===== config.mk =====
export PLATFORM = asap7
export DESIGN_NAME = serial_tx_sched_flat
export DESIGN_NICKNAME = d
export VERILOG_FILES = /design/src/rtl/serial_tx_sched_if.sv /design/src/rtl/serial_tx_sched.sv /design/src/flat_wrapper.sv
export SDC_FILE = /design/constraint.sdc
export NUM_CORES = 1
export LEC_CHECK = 0
export ABC_AREA = 1
export BUFFER_PORTS_ARGS = -buffer_cell BUFx4_ASAP7_75t_R
export CAP_MARGIN = 0
export CORE_ASPECT_RATIO = 0.75
export CORE_UTILIZATION = 40
export CORNER = TC
export DETAILED_ROUTE_END_ITERATION = 7
export GPL_TIMING_DRIVEN = 0
export MAX_ROUTING_LAYER = M5
export PLACE_DENSITY = 0.68
export SLEW_MARGIN = 20
export SYNTH_ARGS = -nofsm -noshare
export SYNTH_HDL_FRONTEND = slang
export SYNTH_SLANG_ARGS = --single-unit

===== constraint.sdc =====
# times in ps, capacitances in fF
create_clock -name clk -period 450 [get_ports clk]
set_input_delay 90 -clock clk [delete_from_list [all_inputs] [get_ports clk]]
set_output_delay 90 -clock clk [all_outputs]
set_load 2 [all_outputs]

===== src/rtl/serial_tx_sched_if.sv =====
// Request bus shared by the serial transmit scheduler and its requesters.
// Word i sits at req_data[i*WIDTH +: WIDTH]; a transfer happens on valid & ready.
interface serial_tx_sched_if #(
    parameter int unsigned NREQ  = 4,
    parameter int unsigned WIDTH = 5
);
    logic [NREQ-1:0]       req_valid;
    logic [NREQ*WIDTH-1:0] req_data;
    logic [NREQ-1:0]       req_ready;

    modport master (
        output req_valid,
        output req_data,
        input  req_ready
    );

    modport slave (
        input  req_valid,
        input  req_data,
        output req_ready
    );
endinterface


===== src/rtl/serial_tx_sched.sv =====
// Round-robin scheduler that serialises one requester word at a time onto a framed,
// LSB-first serial pin, gated by a qualified PLL lock.
module serial_tx_sched #(
    parameter int unsigned NREQ      = 4,
    parameter int unsigned WIDTH     = 5,
    parameter int unsigned LOCK_WAIT = 16
) (
    input  logic                    clk,
    input  logic                    rst,
    input  logic                    pll_lock_i,
    serial_tx_sched_if.slave        req,
    output logic                    data_out_o,
    output logic                    busy_o,
    output logic [$clog2(NREQ)-1:0] grant_id_o
);

    localparam int unsigned IdW   = $clog2(NREQ);
    localparam int unsigned BitW  = (WIDTH > 1) ? $clog2(WIDTH) : 1;
    localparam int unsigned LockW = (LOCK_WAIT > 1) ? $clog2(LOCK_WAIT) : 1;

    typedef enum logic [2:0] {
        StWaitLock,
        StIdle,
        StStart,
        StData,
        StStop
    } state_e;

    state_e            state_q, state_d;
    logic [LockW-1:0]  lock_cnt_q, lock_cnt_d;
    logic [BitW-1:0]   bit_cnt_q, bit_cnt_d;
    logic [WIDTH-1:0]  shift_q, shift_d;
    logic [IdW-1:0]    last_grant_q, last_grant_d;
    logic [IdW-1:0]    grant_id_q, grant_id_d;
    logic              data_out_q, data_out_d;
    logic              busy_q, busy_d;

    logic [IdW-1:0]    winner;
    logic              found;
    logic              handshake;
    logic [NREQ-1:0]   ready;

    // Search starts one past the last grant and wraps, so the last winner goes last.
    always_comb begin : p_arb
        int unsigned    idx;
        logic [IdW-1:0] idx_s;
        idx    = 0;
        idx_s  = '0;
        found  = 1'b0;
        winner = '0;
        for (int unsigned k = 1; k <= NREQ; k++) begin
            idx   = (32'(last_grant_q) + k) % NREQ;
            idx_s = IdW'(idx);
            if (!found && req.req_valid[idx_s]) begin
                found  = 1'b1;
                winner = idx_s;
            end
        end
    end

    assign handshake = (state_q == StIdle) && pll_lock_i && found;

    always_comb begin
        ready = '0;
        if (handshake) begin
            ready[winner] = 1'b1;
        end
    end

    assign req.req_ready = ready;

    always_comb begin
        state_d      = state_q;
        lock_cnt_d   = '0;
        bit_cnt_d    = bit_cnt_q;
        shift_d      = shift_q;
        last_grant_d = last_grant_q;
        grant_id_d   = grant_id_q;

        unique case (state_q)
            StWaitLock: begin
                if (pll_lock_i) begin
                    if (lock_cnt_q == LockW'(LOCK_WAIT - 1)) begin
                        state_d = StIdle;
                    end else begin
                        lock_cnt_d = lock_cnt_q + 1'b1;
                    end
                end
            end
            StIdle: begin
                if (handshake) begin
                    shift_d      = req.req_data[32'(winner) * WIDTH +: WIDTH];
                    grant_id_d   = winner;
                    last_grant_d = winner;
                    state_d      = StStart;
                end
            end
            StStart: begin
                bit_cnt_d = '0;
                state_d   = StData;
            end
            StData: begin
                shift_d = shift_q >> 1;
                if (bit_cnt_q == BitW'(WIDTH - 1)) begin
                    state_d = StStop;
                end else begin
                    bit_cnt_d = bit_cnt_q + 1'b1;
                end
            end
            StStop: begin
                state_d = StIdle;
            end
            default: begin
                state_d = StWaitLock;
            end
        endcase

        // Lock loss overrides everything; grant history is kept for fairness.
        if (!pll_lock_i) begin
            state_d    = StWaitLock;
            lock_cnt_d = '0;
        end
    end

    // Line level is decided from next state so the pin is registered with no input path.
    always_comb begin
        busy_d = (state_d == StStart) || (state_d == StData) || (state_d == StStop);
        unique case (state_d)
            StStart: data_out_d = 1'b0;
            StData:  data_out_d = shift_d[0];
            default: data_out_d = 1'b1;
        endcase
    end

    always_ff @(posedge clk) begin
        if (rst) begin
            state_q      <= StWaitLock;
            lock_cnt_q   <= '0;
            bit_cnt_q    <= '0;
            shift_q      <= '0;
            last_grant_q <= IdW'(NREQ - 1);
            grant_id_q   <= '0;
            data_out_q   <= 1'b1;
            busy_q       <= 1'b0;
        end else begin
            state_q      <= state_d;
            lock_cnt_q   <= lock_cnt_d;
            bit_cnt_q    <= bit_cnt_d;
            shift_q      <= shift_d;
            last_grant_q <= last_grant_d;
            grant_id_q   <= grant_id_d;
            data_out_q   <= data_out_d;
            busy_q       <= busy_d;
        end
    end

    assign data_out_o = data_out_q;
    assign busy_o     = busy_q;
    assign grant_id_o = grant_id_q;

endmodule


===== src/flat_wrapper.sv =====
// flat-port wrapper written by rule: the top's interface ports become plain ports
module serial_tx_sched_flat 
#(
    parameter int unsigned NREQ      = 4,
    parameter int unsigned WIDTH     = 5,
    parameter int unsigned LOCK_WAIT = 16
)
  (clk, rst, pll_lock_i, data_out_o, busy_o, grant_id_o, req_req_valid, req_req_data, req_req_ready);
  serial_tx_sched_if #(.NREQ(NREQ), .WIDTH(WIDTH)) req_i ();
  input  logic clk;
  input  logic rst;
  input  logic pll_lock_i;
  output logic data_out_o;
  output logic busy_o;
  output logic [$clog2(NREQ)-1:0] grant_id_o;
  input wire logic [$bits(req_i.req_valid)-1:0] req_req_valid;
  input wire logic [$bits(req_i.req_data)-1:0] req_req_data;
  output wire logic [$bits(req_i.req_ready)-1:0] req_req_ready;
  assign req_i.req_valid = req_req_valid;
  assign req_i.req_data = req_req_data;
  assign req_req_ready = req_i.req_ready;
  serial_tx_sched #(.NREQ(NREQ), .WIDTH(WIDTH), .LOCK_WAIT(LOCK_WAIT)) u_core (.clk(clk), .rst(rst), .pll_lock_i(pll_lock_i), .req(req_i), .data_out_o(data_out_o), .busy_o(busy_o), .grant_id_o(grant_id_o));
endmodule

==> results.toml, run 1 <==
[place]
placed_area_sq_um = 29.0
placed_cells = 293
io_buffers = 33
place_congestion = 0.584
hpwlAfterDp_um = 378

[global_route]
grt_usage_pct = 7.86
grt_max_degree = 12
grt_pass1_wl_um = 764
grt_pass1_vias = 1711
gr-total-overflow = 0

[power_and_ir_drop]
p_leak_nw = 30.8
ir_drop_mv = 1.06
power.density_nw_per_um2 = 3490
total_power_uw = 107

[clocking]
clkSinkCount = 21
cts_buffers = 3
clk_pin_slew_ps = 37
hold_buffers = 0
root_buffer = "BUFx2"
cts_tree = "done"
clock_latency_ps = 48
ctsHtreeMaxLevel = 1
clk_path_buf_depth = 2

[finish]
post-route-cell-area_sq_um = 30.7
n_antenna_cell = 0
instances_no_fill = 310
fillers = 324
drive_above_1_share_pct = 35.9
syn_to_final_growth_pct = 26.6
finalNetCount = 290

[floorplanning]
core-area_sq_um = 58.1
chipWidth_um = 11.0
floorplan.initialDensity_pct = 41.7
fp-row-count = 24
die_area_sq_um = 96.1
die_h_um = 8.74
ios = 35

[worst_hold_path]
hold_path.class = "input port to flop"

[setup_path]
crit_arrival_ps = 348
path_common_cell = "OAI21x1"
path_cells = "BUFx12 -> BUFx12f -> OAI21x1 -> NOR2x2 -> AOI21x1 -> NOR2x1 -> OAI21x1 -> AND3x2 -> BUFx4"
critical_path_class = "flop to output port"
critPathMaxStageDelay_ps = 58
cp.required_ps = 360
start_kind = "flop"
slowest_stage = "DFFHQNx1"
critPathMaxFanout = 8
crit_path_end_kind = "output port"

[job]
drv_cap = 0

[drt]
wl_m4_um = 31
wirelength_m2_um = 203
wl_per_cell_um = 1.47
drcViolationCount = 0
drt_iter0_drc = 29
antenna_left = 0
wl_m3_um = 208
num_vias = 1790
viasPerCell = 5.77
wl_um = 457
first_pass_iters = 3

[synth]
synthDistinctLibCells = 27
syn_avg_cell_area_sq_um = 0.114
synth_nets = 239
syn_area_sq_um = 24.2
ys_seq_area_share_pct = 25.3
synth-compound-area-share_pct = 24.5
synth-simple-area-share_pct = 37.7
syn-instance-count = 212
synth_seq_cells = 21
synthAdderAreaFrac_pct = 0
synthXorXnorAreaFrac_pct = 0.661
yosys_warnings = 1
synth_comb_area_leader = "simple AND/OR/NAND/NOR gates"

[timing]
hold_violations = 0
worst_slew_pin_slew_ps = 57.2
relSlewSlack_pct = 82.1
clock_skew_ps = 4.63
slew_violations = 0
fin_crit_ps = 438
setup_tns_ps = 0
finalSetupViolations = 0
finalCritPeriodShare_pct = 97.3
fmax_ghz = 2.28

[status]
status = "finished clean"
-- where the power goes --
| group | internal (mW) | leakage, nW | total (mW) | switching [mW] |
|---|---|---|---|---|
| logic | 0.0127 | 26.0 | 0.0261 | 0.0133 |
| clock network | 0.00910 | 0.273 | 0.0259 | 0.0168 |
| registers | 0.0550 | 4.58 | 0.0552 | 0.000200 |
| total | 0.0768 | 30.8 | 0.107 | 0.0304 |
-- Yosys cell counts (all sizes together) --
cell type	n	share of area [%]
AND2	7	2.5
AND3	8	2.9
AND4	1	0.48
AO21	9	3.2
AOI21	17	8.2
AOI211	1	0.72
AOI22	2	1.2
BUF	8	5.2
DFFHQN	21	25
INV	34	6.6
NAND2	32	12
NAND3	3	2.0
NOR2	35	14
NOR3	2	1.3
OA21	4	1.7
OA211	3	1.4
OAI21	13	6.3
OAI22	3	1.8
OR2	4	1.4
OR3	4	1.4
XOR2	1	0.66
-- per-layer routing --
metal | vias to the layer above | share of wire, % | track usage [%]
M1 | 773 | - | -
M5 | 0 | 2.8 | 1.41
M7 | - | 0 | -
M2 | 935 | 44 | 14.5
M6 | 0 | 0 | -
M3 | 62 | 46 | 11.4
M4 | 20 | 6.8 | 1.95
-- path summary, 6_finish.rpt --
path	startpoint	to	slack, ps	cells after the start
worst max-delay path	u_core.last_grant_q[0]	req_req_ready[1]	12	9
worst min-delay path	rst	u_core.shift_q[3]	55	2
worst max register to register	u_core.last_grant_q[0]	u_core.data_out_o	89	15
worst min register to register	u_core.lock_cnt_q[1]	u_core.lock_cnt_q[1]	63	2
-- state kept, by name, summed over array words and instances, names as in the netlist --
signal,cells
u_core.bit_cnt_q,3
u_core.busy_o,1
u_core.data_out_o,1
u_core.grant_id_o,2
u_core.last_grant_q,2
u_core.lock_cnt_q,4
u_core.shift_q,5
u_core.state_q,3
-- kinds of logic (layout without fill, tap and decap cells) --
kind of cell	Yosys count	in the layout
flops	21	21
simple gates	96	96
xor+xnor	1	1
buf+inv	42	92
compound gates	52	52
-- through the flow --
stage / worst slack [ps] / hold slack, ps / utilization, %
5_1_grt: -0.838 / 52.2 / 52.9
3_5_place_dp: 13.9 / 64.4 / 49.9
2_1_floorplan: 85.2 / 61.2 / -
3_3_place_gp: 14.1 / 62.4 / 49.9
4_1_cts: 0.279 / 54.6 / 51.4
6_report: 12.3 / 54.9 / 52.9
-- critical path: cells and delay by family (launching register included) --
family,cells,cell delay (ps)
AO/OA/AOI/OAI,3,72
AND/OR/NAND/NOR,3,82
flip-flops,1,58
buffers and inverters,3,85
-- cells in the final DEF (no fill, tap or decap), drive strengths merged --
cell type  instances
OAI22              3
XOR2               1
INV               34
BUF               58
NOR3               2
OA21               4
AND3               8
AOI22              2
AND2               7
NOR2              35
AOI211             1
DFFHQN            21
OA211              3
NAND2             32
AND4               1
NAND3              3
OAI21             13
AO21               9
AOI21             17
OR2                4
OR3                4
-- repair_timing --
item,CTS,global route
setup buffers,6,8
gates resized for setup,0,10
hold endpoints to repair,0,0
pin swaps,7,10
setup endpoints to repair,4,4
gates cloned,0,0
-- final cells by class --
type                       instances  area [sq um]  area share [%]
buffer                             7          1.09            3.56
clock buffer                       4         0.292           0.950
inverter                          34          1.62            5.27
multi-input combinational        149          15.6            50.7
sequential                        21          6.12            19.9
tap                               48          1.40            4.56
timing repair buffer              47          4.61            15.0
Note: power is estimated with default switching activity, not from simulation.
==> run 2, diff against run 1 <==
--- a/config.mk
+++ b/config.mk
@@ -14,7 +14,6 @@
 export DETAILED_ROUTE_END_ITERATION = 7
 export GPL_TIMING_DRIVEN = 0
 export MAX_ROUTING_LAYER = M5
-export PLACE_DENSITY = 0.68
 export SLEW_MARGIN = 20
 export SYNTH_ARGS = -nofsm -noshare
 export SYNTH_HDL_FRONTEND = slang
==> run 2 against run 1 <==
  * Combinational power grew 2%
  * First-iteration DRC count decreased by 21%
  * Register-to-register slack lost 6 ps
  * Critical path depth rose by 1
  * Clock skew shrank 0.65 ps
  * Count of clock-buffer cells in the layout is the same
  * Highest routed layer unchanged
==> results.toml, run 2 (synthesized netlist as in run 1, its figures left out) <==
[status]
status = "finished clean"

[setup_path]
crit_arrival_ps = 352
start_kind = "flop"
cp.required_ps = 360
rrSetupSlack_ps = 84
crit_buf_inv = 4
path_cells = "BUFx12 -> BUFx12f -> OAI21x1 -> NOR2x2 -> AOI21x1 -> NOR2x1 -> OAI21x1 -> BUFx6f -> AND3x1 -> BUFx4f"
crit_path_end_kind = "output port"
critPathMaxFanout = 8
critical_path_class = "flop to output port"
critPathMaxStageDelay_ps = 60
reg2reg_from = "u_core.last_grant_q[0]"
critPathTopFamily = "buffers and inverters"
slowest_stage = "DFFHQNx1"
r2r-end = "u_core.data_out_o"
path_common_cell = "OAI21x1"
worst_r2r_path_depth = 15

[timing]
clock_skew_ps = 3.98
fin_crit_ps = 442
finalCritPeriodShare_pct = 98.2
worst_slew_pin_slew_ps = 56.2
hold_violations = 0
holdWs_ps = 51.7
slew_violations = 0
relSlewSlack_pct = 82.4
fmax_ghz = 2.26
finalSetupViolations = 0
rsz0062_at_grt = "yes"
setup_tns_ps = 0

[power_and_ir_drop]
power.density_nw_per_um2 = 4160
p_leak_nw = 31.5
ir_drop_mv = 1.91

[finish]
syn_to_final_growth_pct = 28.4
drive_above_1_share_pct = 35.2
top_register = "u_core.shift_q"
multi_input_comb_area_sq_um = 15.5
post-route-cell-area_sq_um = 31.1
register_area_sq_um = 6.12
reg.largest.list = "u_core.shift_q (5), u_core.lock_cnt_q (4)"
n_antenna_cell = 0
final_cell_mix = "INVx1 (32), NAND2x1 (31), BUFx4 (31), NOR2x1 (27), DFFHQNx1 (21)"
fillers = 322
layout_commonest_cell = "INVx1"
finalNetCount = 292
largest_reg_flops = 5
finalCoreUtilization_pct = 53.6

[drt]
first_pass_iters = 3
wl_per_cell_um = 1.49
drcViolationCount = 0
num_vias = 1792
drt_iter0_drc = 23
wl_um = 466
viasPerCell = 5.74
antenna_left = 0

[floorplanning]
fp-row-count = 24
die_area_sq_um = 96.1
core-area_sq_um = 58.1
ios = 35
die_h_um = 8.74
chipWidth_um = 11.0
floorplan.initialDensity_pct = 41.7

[clocking]
clk_path_buf_depth = 2
clock_latency_ps = 49
cts_tree = "done"
ctsHtreeMaxLevel = 1
hold_buffers = 0
clk_pin_slew_ps = 40
clkSinkCount = 21
root_buffer = "BUFx2"
cts_buffers = 3

[worst_hold_path]
min_path_cells = 2
hold_end = "u_core.shift_q[1]"
hold_path.class = "input port to flop"
hold_path.startpoint = "rst"

[job]
drv_cap = 0

[place]
io_buffers = 33
place_congestion = 0.555
hpwlAfterDp_um = 382
placed_area_sq_um = 29.0

[global_route]
grt_pass1_vias = 1595
grt_pass1_wl_um = 743
grt_usage_pct = 7.84
grt_max_degree = 14
gr-total-overflow = 0
## run 2: final cells by class
type / count / share of cell area, %
Multi-Input combinational cell: 149 / 49.6
Sequential cell: 21 / 19.7
Timing Repair Buffer: 49 / 15.4
Inverter: 34 / 5.15
Tap cell: 48 / 4.50
Buffer: 7 / 3.51
Clock buffer: 4 / 2.11
## run 2: repair_timing
action	in CTS	in global routing
setup buffers	7	9
gates cloned	0	0
pin swaps	8	8
gates resized for setup	1	7
endpoints found under the setup margin	4	4
## run 2: routing by layer
| metal | wire length, um | vias to the layer above | track usage [%] |
|---|---|---|---|
| M7 | 0 | - | - |
| M4 | 35 | 14 | 2.45 |
| M3 | 187 | 67 | 10.3 |
| M5 | 11 | 0 | 1.10 |
| M2 | 232 | 934 | 15.6 |
| M6 | 0 | 0 | - |
| M1 | - | 777 | - |
## run 2: through the flow
| step | setup slack [ps] | instances | power, mW |
|---|---|---|---|
| finish | 8.07 | 312 | 0.129 |
| global route | -6.42 | 312 | 0.133 |
| CTS | -6.85 | 304 | 0.128 |
| detailed placement | 18.4 | 293 | 0.0810 |
| global placement | 17.1 | 293 | 0.0810 |
| floorplan | 85.2 | 212 | 0.0728 |
## run 2: worst max path at each step
stage | startpoint | end | slack, ps | depth (start not counted)
after global routing | u_core.last_grant_q[0] | req_req_ready[3] | -6 | 10
after CTS | u_core.last_grant_q[0] | req_req_ready[3] | -7 | 10
after global placement | req_req_valid[0] | req_req_ready[3] | 17 | 10
after detailed placement | req_req_valid[0] | req_req_ready[3] | 18 | 10
after floorplan | req_req_valid[0] | req_req_ready[3] | 85 | 8
final | u_core.last_grant_q[0] | req_req_ready[3] | 8 | 10
## run 2: power by group
group	total (mW)	internal (mW)	switching, mW
Combinational	0.0265	0.0132	0.0133
Clock	0.0478	0.0289	0.0189
Sequential	0.0551	0.0549	0.000203
==> run 3, diff against run 2 <==
--- a/config.mk
+++ b/config.mk
@@ -6,12 +6,12 @@
 export NUM_CORES = 1
 export LEC_CHECK = 0
 export ABC_AREA = 1
-export BUFFER_PORTS_ARGS = -buffer_cell BUFx4_ASAP7_75t_R
 export CAP_MARGIN = 0
 export CORE_ASPECT_RATIO = 0.75
 export CORE_UTILIZATION = 40
 export CORNER = TC
 export DETAILED_ROUTE_END_ITERATION = 7
+export DONT_BUFFER_PORTS = 1
 export GPL_TIMING_DRIVEN = 0
 export MAX_ROUTING_LAYER = M5
 export SLEW_MARGIN = 20
==> run 3 against run 2 <==
  * Wire length fell by 6.7%
  * Largest power group unchanged
  * Non-clock buffer count decreased by 37
  * Hold slack got worse by 13 ps
  * First-iteration DRC count down 30%
  * Sequential power about the same
  * Die area stayed put
  * Clock skew is 0.14 ps lower
  * Maximum frequency up 2.1%
  * Global-route usage is 0.57 points lower
  * Worst setup slack better by 9.1 ps
  * Utilization shrank 7.2 points
  * Power shrank 23%
==> results.toml, run 3 (synthesized netlist as in run 1, its figures left out) <==
[clocking]
cts_buffers = 3
clkSinkCount = 21
root_buffer = "BUFx2"
clock_latency_ps = 46
ctsHtreeMaxLevel = 1
clk_pin_slew_ps = 35
clk_path_buf_depth = 2
cts_tree = "done"
hold_buffers = 0

[floorplanning]
die_area_sq_um = 96.1
core-area_sq_um = 58.1
die_h_um = 8.74
fp-row-count = 24
chipWidth_um = 11.0
ios = 35
floorplan.initialDensity_pct = 41.7

[setup_path]
start_kind = "flop"
cp.required_ps = 360
critPathMaxStageDelay_ps = 58
crit_path_end_kind = "output port"
critical_path_class = "flop to output port"
crit_arrival_ps = 343
slowest_stage = "DFFHQNx1"
critPathMaxFanout = 10
path_cells = "BUFx12 -> BUFx12f -> OAI21x1 -> NOR2x2 -> BUFx6f -> AO21x2 -> NOR2x1 -> BUFx6f -> NAND2x1 -> NOR2x1"

[power_and_ir_drop]
p_comb_share_pct = 19.9
ir_drop_mv = 1.31
switching_power_uw = 27.8
p_seq_share_pct = 55.0
switching_share_pct = 27.7
p_leak_nw = 25.2
pwr-share-clk_pct = 25.1
p_int_uw = 72.5
power.density_nw_per_um2 = 3720

[finish]
final_cell_mix = "INVx1 (32), NAND2x1 (32), NOR2x1 (29), DFFHQNx1 (21), AOI21x1 (17)"
largest_reg_flops = 5
drive_above_1_share_pct = 22.9
n_antenna_cell = 0
instances_no_fill = 275
finalNetCount = 255
top_register = "u_core.shift_q"
fillers = 327
reg.largest.list = "u_core.shift_q (5), u_core.lock_cnt_q (4)"
syn_to_final_growth_pct = 11.1

[place]
hpwlAfterDp_um = 361
placed_cells = 260
place_congestion = 0.561
io_buffers = 0

[global_route]
grt_pass1_wl_um = 705
gr-total-overflow = 0
grt_usage_pct = 7.27
grt_pass1_vias = 1500
grt_max_degree = 12

[drt]
num_vias = 1634
viasPerCell = 5.94
wl_m3_um = 181
drcViolationCount = 0
antenna_left = 0
wl_um = 435
first_pass_iters = 2
wirelength_m2_um = 204
wl_m4_um = 41
drt_iter0_drc = 16
wl_per_cell_um = 1.58

[timing]
relSlewSlack_pct = 82.1
finalSetupViolations = 0
finalCritPeriodShare_pct = 96.2
worst_slew_pin_slew_ps = 57.4
hold_violations = 0
setup_tns_ps = 0
fmax_ghz = 2.31
slew_violations = 0
clock_skew_ps = 3.84
fin_crit_ps = 433
rsz0062_at_grt = "no"

[worst_hold_path]
hold_path.class = "input port to flop"

[job]
drv_cap = 0

[status]
status = "finished clean"
run 3: cell types whose count changed in the layout (fill, tap and decap cells not counted), sizes merged:
cell	change
BUF	-37
run 3: final cells by class:
cell class                      instances  area, sq um  share of cell area, %
Buffer                                  8         1.24                   4.60
Clock buffer                            4        0.292                   1.08
Inverter                               34         1.60                   5.95
Multi-Input combinational cell        149         15.3                   56.7
Sequential cell                        21         6.12                   22.7
Tap cell                               48         1.40                   5.19
Timing Repair Buffer                   11         1.02                   3.79
run 3: power groups by stage:
stage / registers, mW / logic [mW] / clock network [mW]
finish: 0.0552 / 0.0199 / 0.0251
detailed placement: 0.0577 / 0.0166 / 0
CTS: 0.0552 / 0.0166 / 0.0260
global placement: 0.0577 / 0.0166 / 0
global route: 0.0551 / 0.0209 / 0.0277
floorplan: 0.0576 / 0.0152 / 0
run 3: per-stage QoR:
stage          setup WS, ps  util, %  total power [mW]  hold WS, ps  area [sq um]
2_1_floorplan          85.2        -            0.0728         61.2          24.2
3_3_place_gp           59.4     44.2            0.0742         63.4          25.6
3_5_place_dp           60.7     44.2            0.0743         63.2          25.6
4_1_cts                1.85     44.7            0.0978         37.4          25.9
5_1_grt                3.08     46.4             0.104         36.0          26.9
6_report               17.2     46.4             0.100         38.3          26.9
run 3: worst max-delay path: cells and delay by family, from the launching register on:
family          cells  cell delay [ps]
compound gates      2               55
buf+inv             4              104
flops               1               58
simple gates        4               75
run 3: worst paths after layout:
kind	start	endpoint	slack [ps]	cells past startpoint
max	u_core.last_grant_q[0]	req_req_ready[2]	17	10
min	pll_lock_i	u_core.data_out_o	38	2
max reg2reg	u_core.last_grant_q[0]	u_core.data_out_o	85	15
min reg2reg	u_core.lock_cnt_q[1]	u_core.lock_cnt_q[1]	63	2
run 3: metal layers:
layer,part of all wire (%),vias up,GRT usage (%)
M7,0,-,-
M6,0,0,-
M5,1.8,0,0.836
M4,9.4,14,2.53
M3,42,57,9.71
M2,47,860,14.2
M1,-,703,-
run 3: repair_timing:
item | in CTS | in global routing
setup buffers | 0 | 11
setup endpoints to repair | 0 | 3
resized for setup | 0 | 2
